`src/rtl/seq_priority_encoder.sv`:
```
// Sequential priority encoder: captures an N-bit request vector and drains it one set bit per beat.
// Optional macro SEQ_PRIORITY_ENCODER_COUNT_EN adds out_count (popcount of the captured vector).
module seq_priority_encoder #(
  parameter int  N         = 8,
  parameter bit  LSB_FIRST = 1'b0,
  localparam int CW        = $clog2(N)
) (
  input  logic          clk,
  input  logic          rst,
  input  logic          in_valid,
  output logic          in_ready,
  input  logic [N-1:0]  in_data,
  output logic          out_valid,
  input  logic          out_ready,
  output logic [CW-1:0] out_code,
  output logic          out_last,
  output logic          out_none
`ifdef SEQ_PRIORITY_ENCODER_COUNT_EN
  , output logic [CW:0] out_count
`endif
);

  typedef enum logic [0:0] {IDLE, DRAIN} state_t;

  state_t        state, state_nxt;
  logic [N-1:0]  pending, pending_nxt;
  logic [CW-1:0] sel;
  logic [N-1:0]  sel_oh;
  logic          single;

  // Later loop iterations override earlier ones, so scan order sets the priority.
  always_comb begin
    sel = '0;
    for (int i = 0; i < N; i++) begin
      if (LSB_FIRST) begin
        if (pending[N-1-i]) sel = CW'(N-1-i);
      end else begin
        if (pending[i]) sel = CW'(i);
      end
    end
  end

  assign sel_oh = N'(1) << sel;
  assign single = ((pending & (pending - 1'b1)) == '0);

  always_comb begin
    state_nxt   = state;
    pending_nxt = pending;
    case (state)
      IDLE: begin
        if (in_valid) begin
          pending_nxt = in_data;
          state_nxt   = DRAIN;
        end
      end
      DRAIN: begin
        if (out_ready) begin
          pending_nxt = pending & ~sel_oh;
          if (single) state_nxt = IDLE;
        end
      end
      default: state_nxt = IDLE;
    endcase
  end

  always_ff @(posedge clk) begin
    if (rst) begin
      state   <= IDLE;
      pending <= '0;
    end else begin
      state   <= state_nxt;
      pending <= pending_nxt;
    end
  end

  assign in_ready  = (state == IDLE) && !rst;
  assign out_valid = (state == DRAIN);
  assign out_code  = out_valid ? sel : '0;
  assign out_last  = out_valid && single;
  assign out_none  = out_valid && (pending == '0);

`ifdef SEQ_PRIORITY_ENCODER_COUNT_EN
  logic [CW:0] in_pop;

  always_comb begin
    in_pop = '0;
    for (int i = 0; i < N; i++) in_pop = in_pop + (CW+1)'(in_data[i]);
  end

  // Count reflects the vector as captured, not what is still pending.
  always_ff @(posedge clk) begin
    if (rst)                         out_count <= '0;
    else if (state == IDLE && in_valid) out_count <= in_pop;
  end
`endif

endmodule

```
`config.mk`:
```
export PLATFORM = ihp-sg13g2
export DESIGN_NAME = seq_priority_encoder
export DESIGN_NICKNAME = d
export VERILOG_FILES = /design/src/rtl/seq_priority_encoder.sv
export SDC_FILE = /design/constraint.sdc
export NUM_CORES = 1
export LEC_CHECK = 0
export BUFFER_PORTS_ARGS = -buffer_cell sg13g2_buf_2
export CAP_MARGIN = 30
export CORE_AREA = 18 18 81 84
export DETAILED_ROUTE_END_ITERATION = 10
export DIE_AREA = 0 0 99 102
export PLACE_DENSITY = 0.6
export SYNTH_ARGS = -nofsm -noshare
export SYNTH_HDL_FRONTEND = slang
export SYNTH_SLANG_ARGS = --single-unit
```
`constraint.sdc`:
```
create_clock -name clk -period 1.31 [get_ports clk]
set_clock_uncertainty 0.1 [all_clocks]
set_input_delay 0.131 -clock clk [delete_from_list [all_inputs] [get_ports clk]]
set_output_delay 0.131 -clock clk [all_outputs]
set_load 0.05 [all_outputs]
```
# Yosys cells after proc, flatten, opt, wreduce, memory -nomap -nowiden
# Cells that the tools add are included.
[totals] register_bits=9 latchBits=0 ramBits=0 rom_bits=0 in_bits=12 out_inout_bits=7 word_cells=32 memories=0
[op_classes] add_sub_neg=1 n_mul=0 div=0 magnitude_cmp=0 eq_ne=2 shifts=1 n_mux=15 bitwise=4 n_reduce_logical=7
[ops] operator="2-to-1 mux 3 bit" count=6
[ops] operator="AND 8 bit" count=2
[ops] operator="zero test 8 bit" count=2
[ops] operator="2-to-1 mux 8 bit" count=2
[ops] operator="case mux 8 bit (2 select lines)" count=1
[ops] operator="NOT 8 bit" count=1
[ops] operator="<< shifter 1 x 3 -> 8 bit, first input constant" count=1
[ops] operator="subtractor 8 x 1 -> 8 bit, second input constant" count=1
[ops] operator="2-to-1 mux 1 bit" count=4
[ops] operator="inequality test 2 bit, second input constant" count=2
[ops] operator="logical AND 1 bit" count=3
[ops] operator="2-to-1 mux 2 bit" count=1
[ops] operator="case mux 1 bit (2 select lines)" count=1
[ops] operator="AND reduction 2 bit" count=1
[ops] operator="zero test 1 bit" count=1
[ops] operator="NOT 1 bit" count=1

# Depth between registers and ports, before layout
# Gate-level depths: netlist of the first run.
[depth] ltp_word=12 mapped_depth=5 depth_no_buf=4

# Least setup slack after synthesis of the first run
# No wires, ideal clock.
[synth_timing] path_kind="register to output" startpoint="register state, in the netlist out_valid" endpoint="output port out_last" arrival_time_ns=0.926 slack_ns=0.153 path_stages_with_launch=5 path_buffers=1 path_cell_list="dfrbpq_1 buf_8 inv_1 a21oi_1 and4_1"
[synth_via] elab_chain_cells=1
[synth_lines] item="start: declaration" line="25" rtl="state_t state, state_nxt;"
[synth_lines] item="start signal: assignment" line="71" rtl="state <= state_nxt;"
[synth_lines] item="logical AND 1 bit" line="79" rtl="assign out_last = out_valid && single;"
[synth_lines] item="end: declaration" line="16" rtl="output logic out_last,"
# No other way between the ends.

# Final worst setup path of the first run
[layout_timing] startpoint="register pending[3]" endpoint="output port out_last"
[layout_via] elab_chain_cells=4
[layout_lines] item="start: declaration" line="26" rtl="logic [N-1:0] pending, pending_nxt;"
[layout_lines] item="start signal: assignment" line="72" rtl="pending <= pending_nxt;"
[layout_lines] item="subtractor 8 x 1 -> 8 bit" line="44" rtl="assign single = ((pending & (pending - 1'b1)) == '0);"
[layout_lines] item="AND 8 bit *" line="44"
[layout_lines] item="zero test 8 bit *" line="44"
[layout_lines] item="logical AND 1 bit *" line="79"
# Mark *: on every way between the ends. The rest lies on a longest branch, timed or not.

==> results.toml, run 1 <==
[power_and_ir_drop]
power.density_nw_per_um2 = 475
p_leak_nw = 165
ir_worst_vdd_v = 0.00255

[finish]
drive_above_1_share = 0.254
fin_nets = 127
finish.utilization = 0.357
antenna_cells = 0
layout_commonest_cell = "buf_2"
design_area_um2 = 1430
syn_to_final_growth_pct = 26.6
layout_common_cells = "buf_2 (19), nor2_1 (13), tiehi (9)"

[place]
gp_congestion = 0.508
placed_area_um2 = 1350
place_ws_ns = 0.184
hpwl_um = 1970
port_buffers = 18

[worst_setup_path]
worstPathArrival_ns = 0.99
r2r_start = "pending[6]$_SDFFE_PP0P_"
worstReg2RegEnd = "pending[0]$_SDFFE_PP0P_"
critPathMaxFanout = 6
critPathCaptureType = "output port"
rr_worst_depth = 5
cp-endpoint = "out_last"
cp-startpoint = "pending[3]$_SDFFE_PP0P_"
cp.required_ns = 1.08
start_kind = "register"
critical_path_class = "reg -> out"
rrSetupSlack_ns = 0.22

[detailed_routing]
drtIter0Drc = 93
drc = 0
via_count = 623
postRouteAntennaNets = 0
via_per_inst = 5.46
first_pass_iters = 4
avgRoutedWirePerCell_um = 20.8
wl_metal3_um = 1090
metal2_length_um = 1260
metal4_length_um = 18
finalWirelength_um = 2370

[sta]
report.final.slew_viol_count = 0
drv_fanout = 0
worst_slack_ns = 0.0896
setup_viol = 0
timing.final.crit_share = 0.932
max_slew_margin = 0.918
period_needed_ns = 1.22
rsz0062_at_grt = "false"
hold_viol = 0
tightest_slew_ns = 0.206
fmax_ghz = 0.819
holdWs_ns = 0.0429
fin_tns_setup_ns = 0

[grt]
grt_pass1_vias = 647
grt_pass1_wl_um = 3780
track_usage = 0.0343
antenna_found_initial = 0
overflow = 0
grt_start_max_net_pins = 9

[synthesis]
yosysSeqAreaShare = 0.389
avgSynthCellArea_um2 = 14.3
netlist_instances = 79
synth_area_um2 = 1130
yosys_register_bits = 9
synthFlopType = "dfrbpq_1"
synth_top_area_share = 0.389
yosysTopAreaCell = "dfrbpq_1"
synth_area_leaders = "dfrbpq_1 (39%), nor2_1 (8.3%), a21oi_1 (6.4%)"
synth_cell_type_count = 26
ys_warn_count = 1

[die]
die_height_um = 102
die_area_um2 = 10100
row_count = 17
start_util = 0.282
die_x_um = 99
io_pins = 19
coreArea_um2 = 4010
nWellTaps = 0

[clock_tree]
clk_pin_slew_ns = 0.06
htreeDepth = 1
clock_path_buffers = 2
numClockSinks = 9
ctsHoldBuffers = 0
root_buffer = "buf_2"
clk-insertion-delay-late_ns = 0.16
cts_buffers = 3
cts_tree = "done"

[status]
status = "complete, no violations"

[run]
timing.max_cap.violations = 0

[hold_path]
hold_path.class = "in -> reg"
==> metal layers <==
metal   share of wire  vias up  global-route usage
Metal5              0        -                   0
Metal4         0.0076        0                   0
Metal3           0.46        4              0.0550
Metal2           0.53      272              0.0851
Metal1              -      347                   -
==> critical path, cell delays in order, from the launching register on <==
cell,delay [ns]
dfrbpq_2,0.21
or4_1,0.22
nand2_1,0.04
a21o_1,0.11
and4_1,0.16
buf_8,0.10
==> kinds of logic after synthesis <==
kind of cell	after synthesis	share of synthesized area
AND/OR/NAND/NOR	43	0.367
AO/OA/AOI/OAI	19	0.175
flip-flops	9	0.389
buffers and inverters	6	0.0465
multiplexers	1	0.0160
other	1	0.00641
==> how the worst min path moves through the flow <==
| stage | slack [ns] | startpoint | depth (start not counted) | end |
|---|---|---|---|---|
| after detailed placement | 0.21 | in_data[1] | 3 | pending[1]$_SDFFE_PP0P_ |
| after CTS | 0.04 | in_data[5] | 3 | pending[5]$_SDFFE_PP0P_ |
| final | 0.04 | in_data[5] | 3 | pending[5]$_SDFFE_PP0P_ |
| after floorplan | 0.14 | in_data[1] | 2 | pending[1]$_SDFFE_PP0P_ |
| after global routing | 0.04 | in_data[1] | 3 | pending[1]$_SDFFE_PP0P_ |
| after global placement | 0.21 | in_data[1] | 3 | pending[1]$_SDFFE_PP0P_ |
==> Yosys cell counts (2+ instances only) <==
cell      instances
inv_1             4
a21o_1            3
nand2_1           8
or2_1             3
nand2b_1          2
and2_1            2
nand3_1           3
nor2_1           13
and4_1            3
dfrbpq_1          9
a22oi_1           2
nor4_2            2
o21ai_1           4
a21oi_1           8
a221oi_1          2
==> state kept, by name (all words and copies together) (netlist names) <==
register,cells
out_valid,1
pending,8
==> stage by stage <==
step / total power, mW / cells
6_report: 0.681 / 114
5_1_grt: 0.716 / 114
4_1_cts: 0.675 / 111
3_5_place_dp: 0.566 / 107
3_3_place_gp: 0.565 / 107
2_1_floorplan: 0.523 / 87
==> what timing repair did <==
item / in CTS / in global routing
setup endpoints to repair: 1 / 3
pin swaps: 0 / 2
setup buffers: 0 / 3
gates resized for setup: 1 / 6
hold endpoints to repair: 0 / 0
cloned: 0 / 0
==> power by group <==
group          total, mW  internal (mW)  switching [mW]
registers          0.409          0.393          0.0165
clock network      0.106         0.0478          0.0585
logic              0.165         0.0698          0.0951
total              0.681          0.511           0.170
==> final cells by class <==
cell class | instances | area, µm²
Clock buffer | 3 | 27.2
Clock inverter | 1 | 5.44
Fill cell | 278 | 2580
Inverter | 4 | 23.6
Multi-Input combinational cell | 63 | 631
Sequential cell | 9 | 446
Tie cell | 9 | 65.3
Timing Repair Buffer | 25 | 234
Power figures use the tool's default switching activity.
==> run 2, diff against run 1 <==
--- a/config.mk
+++ b/config.mk
@@ -5,11 +5,12 @@
 export SDC_FILE = /design/constraint.sdc
 export NUM_CORES = 1
 export LEC_CHECK = 0
-export BUFFER_PORTS_ARGS = -buffer_cell sg13g2_buf_2
+export BUFFER_PORTS_ARGS = -buffer_cell sg13g2_buf_4
 export CAP_MARGIN = 30
 export CORE_AREA = 18 18 81 84
 export DETAILED_ROUTE_END_ITERATION = 10
 export DIE_AREA = 0 0 99 102
+export HOLD_SLACK_MARGIN = 0.06
 export PLACE_DENSITY = 0.6
 export SYNTH_ARGS = -nofsm -noshare
 export SYNTH_HDL_FRONTEND = slang
==> results.toml, run 2 (synthesized netlist as in run 1, its figures left out) <==
[place]
port_buffers = 18
dp_cells = 106
placed_area_um2 = 1440
gp_congestion = 0.492
hpwl_um = 2050

[clock_tree]
numClockSinks = 9
htreeDepth = 1
root_buffer = "buf_2"
cts_tree = "done"
clock_path_buffers = 2
clk_pin_slew_ns = 0.06
cts_buffers = 3
clk-insertion-delay-late_ns = 0.16

[detailed_routing]
drtIter0Drc = 60
postRouteAntennaNets = 0
via_count = 689
finalWirelength_um = 2600
via_per_inst = 5.56
first_pass_iters = 4
drc = 0
avgRoutedWirePerCell_um = 21.0

[finish]
top_register = "pending"
layout_commonest_cell = "buf_4"
fin_nets = 137
design_area_um2 = 1670
final_cells = 124
largest_reg_flops = 8
syn_to_final_growth_pct = 47.1
antenna_cells = 0
layout_common_cells = "buf_4 (17), nor2_1 (13), tiehi (9), buf_1 (9)"
drive_above_1_share = 0.234

[die]
nWellTaps = 0
die_height_um = 102
row_count = 17
coreArea_um2 = 4010
die_area_um2 = 10100
die_x_um = 99
io_pins = 19
start_util = 0.282

[worst_setup_path]
start_kind = "register"
critical_path_class = "reg -> out"
critPathCaptureType = "output port"
worstPathArrival_ns = 1.01
rrSetupSlack_ns = 0.23
critPathMaxFanout = 4
cp.required_ns = 1.08

[sta]
max_slew_margin = 0.923
fmax_ghz = 0.803
hold_viol = 0
setup_viol = 0
holdWs_ns = 0.0701
rsz0062_at_grt = "true"
report.final.slew_viol_count = 0
drv_fanout = 0
timing.final.crit_share = 0.951
tightest_slew_ns = 0.192
period_needed_ns = 1.25

[grt]
grt_start_max_net_pins = 8
overflow = 0
track_usage = 0.0360
grt_pass1_vias = 696
grt_pass1_wl_um = 4050
antenna_found_initial = 0

[power_and_ir_drop]
power.total_mw = 0.719
p_leak_nw = 154
ir_worst_vdd_v = 0.00219
power.density_nw_per_um2 = 432

[status]
status = "complete, no violations"

[run]
timing.max_cap.violations = 0

[hold_path]
hold_path.class = "in -> reg"
[run 2: through the flow]
step	util	setup WS, ns	TNS, ns
5_1_grt	0.415	-0.0330	-0.0330
6_report	0.415	0.0643	0
3_5_place_dp	0.360	0.187	0
2_1_floorplan	-	0.153	0
3_3_place_gp	0.360	0.209	0
4_1_cts	0.397	0.000691	0
[run 2: worst paths after layout]
path                                                end  depth (start not counted)               startpoint
worst max-delay path                           out_last                          5  pending[0]$_SDFFE_PP0P_
worst min-delay path            pending[0]$_SDFFE_PP0P_                          3               in_data[0]
worst max register to register  pending[0]$_SDFFE_PP0P_                          5  pending[6]$_SDFFE_PP0P_
worst min register to register  pending[2]$_SDFFE_PP0P_                          2  pending[2]$_SDFFE_PP0P_
[run 2: metal layers]
layer / track usage / part of all wire / vias to the layer above / routed length, µm
Metal5: 0 / 0 / - / 0
Metal4: 0 / 0.019 / 0 / 49
Metal3: 0.0565 / 0.45 / 7 / 1160
Metal2: 0.0907 / 0.53 / 316 / 1390
Metal1: - / - / 366 / -
[run 2: final cells by class]
cell class	instances	area [µm²]
fill	269	2340
multi-input combinational	63	631
timing repair buffer	35	466
sequential	9	446
tie	9	65.3
clock buffer	3	27.2
inverter	4	23.6
clock inverter	1	5.44
[run 2: critical path, cell delays in order (launching register included)]
cell,delay (ns)
dfrbpq_2,0.21
or4_1,0.22
nand2_1,0.05
a21o_1,0.11
and4_1,0.16
buf_8,0.10
[run 2: timing repair]
item,CTS,global route
hold endpoints to repair,7,1
endpoints found under the setup margin,1,3
hold buffers,7,1
pin swaps,0,2
setup buffers,0,6
gates resized for setup,1,4
gates cloned,0,0
[run 2: where the power goes]
part	internal, mW	switching [mW]	total [mW]
logic	0.0956	0.102	0.198
clock network	0.0480	0.0657	0.114
registers	0.392	0.0146	0.407
==> run 3, diff against run 2 <==
--- a/config.mk
+++ b/config.mk
@@ -11,7 +11,7 @@
 export DETAILED_ROUTE_END_ITERATION = 10
 export DIE_AREA = 0 0 99 102
 export HOLD_SLACK_MARGIN = 0.06
-export PLACE_DENSITY = 0.6
+export PLACE_DENSITY = 0.61
 export SYNTH_ARGS = -nofsm -noshare
 export SYNTH_HDL_FRONTEND = slang
 export SYNTH_SLANG_ARGS = --single-unit
==> constraint.sdc (replaced) <==
create_clock -name clk -period 1.1 [get_ports clk]
set_clock_uncertainty 0.1 [all_clocks]
set_input_delay 0.11 -clock clk [delete_from_list [all_inputs] [get_ports clk]]
set_output_delay 0.11 -clock clk [all_outputs]
set_load 0.05 [all_outputs]
==> results.toml, run 3 (synthesized netlist as in run 1, its figures left out) <==
[power_and_ir_drop]
power.density_nw_per_um2 = 494
power.total_mw = 0.876
p_leak_nw = 148
ir_worst_vdd_v = 0.00465

[clock_tree]
cts_buffers = 3
htreeDepth = 1
clk-insertion-delay-late_ns = 0.16
cts_tree = "done"
numClockSinks = 9
clock_path_buffers = 2
clk_pin_slew_ns = 0.06
root_buffer = "buf_2"

[detailed_routing]
avgRoutedWirePerCell_um = 19.9
via_per_inst = 5.56
finalWirelength_um = 2570
metal4_length_um = 66
via_count = 717
postRouteAntennaNets = 0
drtIter0Drc = 50
metal2_length_um = 1460
drc = 0
first_pass_iters = 4
wl_metal3_um = 1030

[grt]
grt_start_max_net_pins = 9
grt-busiest-layer = "Metal2"
grt.metal4_usage = 0
use_metal2 = 0.103
grt_pass1_vias = 701
grt_pass1_wl_um = 4230
track_usage = 0.0373
antenna_found_initial = 0
metal3_usage = 0.0517
overflow = 0

[die]
row_count = 17
start_util = 0.282
die_x_um = 99
die_area_um2 = 10100
nWellTaps = 0
io_pins = 19
die_height_um = 102
coreArea_um2 = 4010

[sta]
drv_fanout = 0
rsz0062_at_grt = "true"
timing.final.crit_share = 1.09
max_slew_margin = 0.934
worst_slack_ns = -0.0966
setup_viol = 2
tightest_slew_ns = 0.166
report.final.slew_viol_count = 0
fin_tns_setup_ns = -0.153
hold_viol = 0
period_needed_ns = 1.20
fmax_ghz = 0.836

[finish]
drive_above_1_share = 0.310
fin_nets = 142
layout_common_cells = "buf_4 (15), nor2_1 (11), buf_1 (10)"
top_register = "pending"
design_area_um2 = 1770
syn_to_final_growth_pct = 56.7
largest_reg_flops = 8
layout_commonest_cell = "buf_4"
antenna_cells = 0

[place]
placed_area_um2 = 1510
hpwl_um = 2050
place_ws_ns = 0.0313
gp_congestion = 0.458
port_buffers = 18

[worst_setup_path]
critPathMaxFanout = 2
cp.required_ns = 0.89
critical_path_class = "reg -> out"
worstPathCellList = "or4_1, nand2_2, a21o_1, and4_2, buf_8"
start_kind = "register"
crit_buf_inv = 1
path_delay_family = "simple AND/OR/NAND/NOR gates"
cpPeakStageDelay_ns = 0.22
critPathCaptureType = "output port"
cp-startpoint = "pending[3]$_SDFFE_PP0P_"
worstPathArrival_ns = 0.99
slowest_stage = "or4_1"
r2r_start = "pending[4]$_SDFFE_PP0P_"

[hold_path]
hold_path.class = "in -> reg"
hp-start = "out_ready"

[status]
status = "complete, but fails checks"
violations = "negative setup slack"

[run]
timing.max_cap.violations = 0
-- run 3: cell types whose count changed in the layout (fill, tap and decap cells not counted), moves of 2 or more --
| cell | before | now |
|---|---|---|
| nor2_1 | 13 | 11 |
| dfrbpq_1 | 6 | 3 |
| buf_8 | 1 | 4 |
| buf_2 | 3 | 5 |
| nor2_2 | 0 | 2 |
| buf_4 | 17 | 15 |
| dfrbpq_2 | 3 | 6 |
-- run 3: final timing paths --
path / depth (start not counted) / end / slack [ns]
worst min register to register: 2 / pending[2]$_SDFFE_PP0P_ / 0.22
worst max register to register: 5 / pending[0]$_SDFFE_PP0P_ / 0.07
worst max-delay path: 5 / out_last / -0.1
worst min-delay path: 3 / out_valid$_SDFF_PP0_ / 0.12
-- run 3: metal layers --
metal / part of all wire / up-vias
Metal4: 0.026 / 4
Metal3: 0.40 / 23
Metal1: - / 378
Metal2: 0.57 / 312
Metal5: 0.0047 / -
-- run 3: area by class of cell --
type | count | area (µm²)
clock buffers | 3 | 27.2
clock inverters | 1 | 5.44
fillers | 268 | 2240
inverters | 4 | 21.8
multi-input cells | 63 | 653
flip-flops and latches | 9 | 452
tie cells | 9 | 65.3
repair buffers | 40 | 550
-- run 3: what timing repair did --
item                                   in CTS  in global routing
hold buffers                                9                  0
setup buffers                               1                  1
pin swaps                                   2                  6
resized for setup                           6                 10
endpoints found under the hold margin       8                  0
setup endpoints to repair                   4                  8
-- run 3: power breakdown --
group / switching, mW / internal (mW)
Sequential: 0.0142 / 0.469
Clock: 0.0761 / 0.0571
Combinational: 0.129 / 0.130
-- run 3: stage by stage --
stage	utilization	std cells	hold WS, ns
global placement	0.376	114	0.182
global route	0.443	129	0.126
finish	0.443	129	0.124
CTS	0.430	128	0.124
floorplan	-	87	0.120
detailed placement	0.376	114	0.182
-- run 3: worst reg2reg max path: stages (launching register included) --
cell and delay [ns]:
dfrbpq_2 0.22, nor4_2 0.16, buf_2 0.13, nand3_1 0.13, nor3_2 0.11, nor4_2 0.06
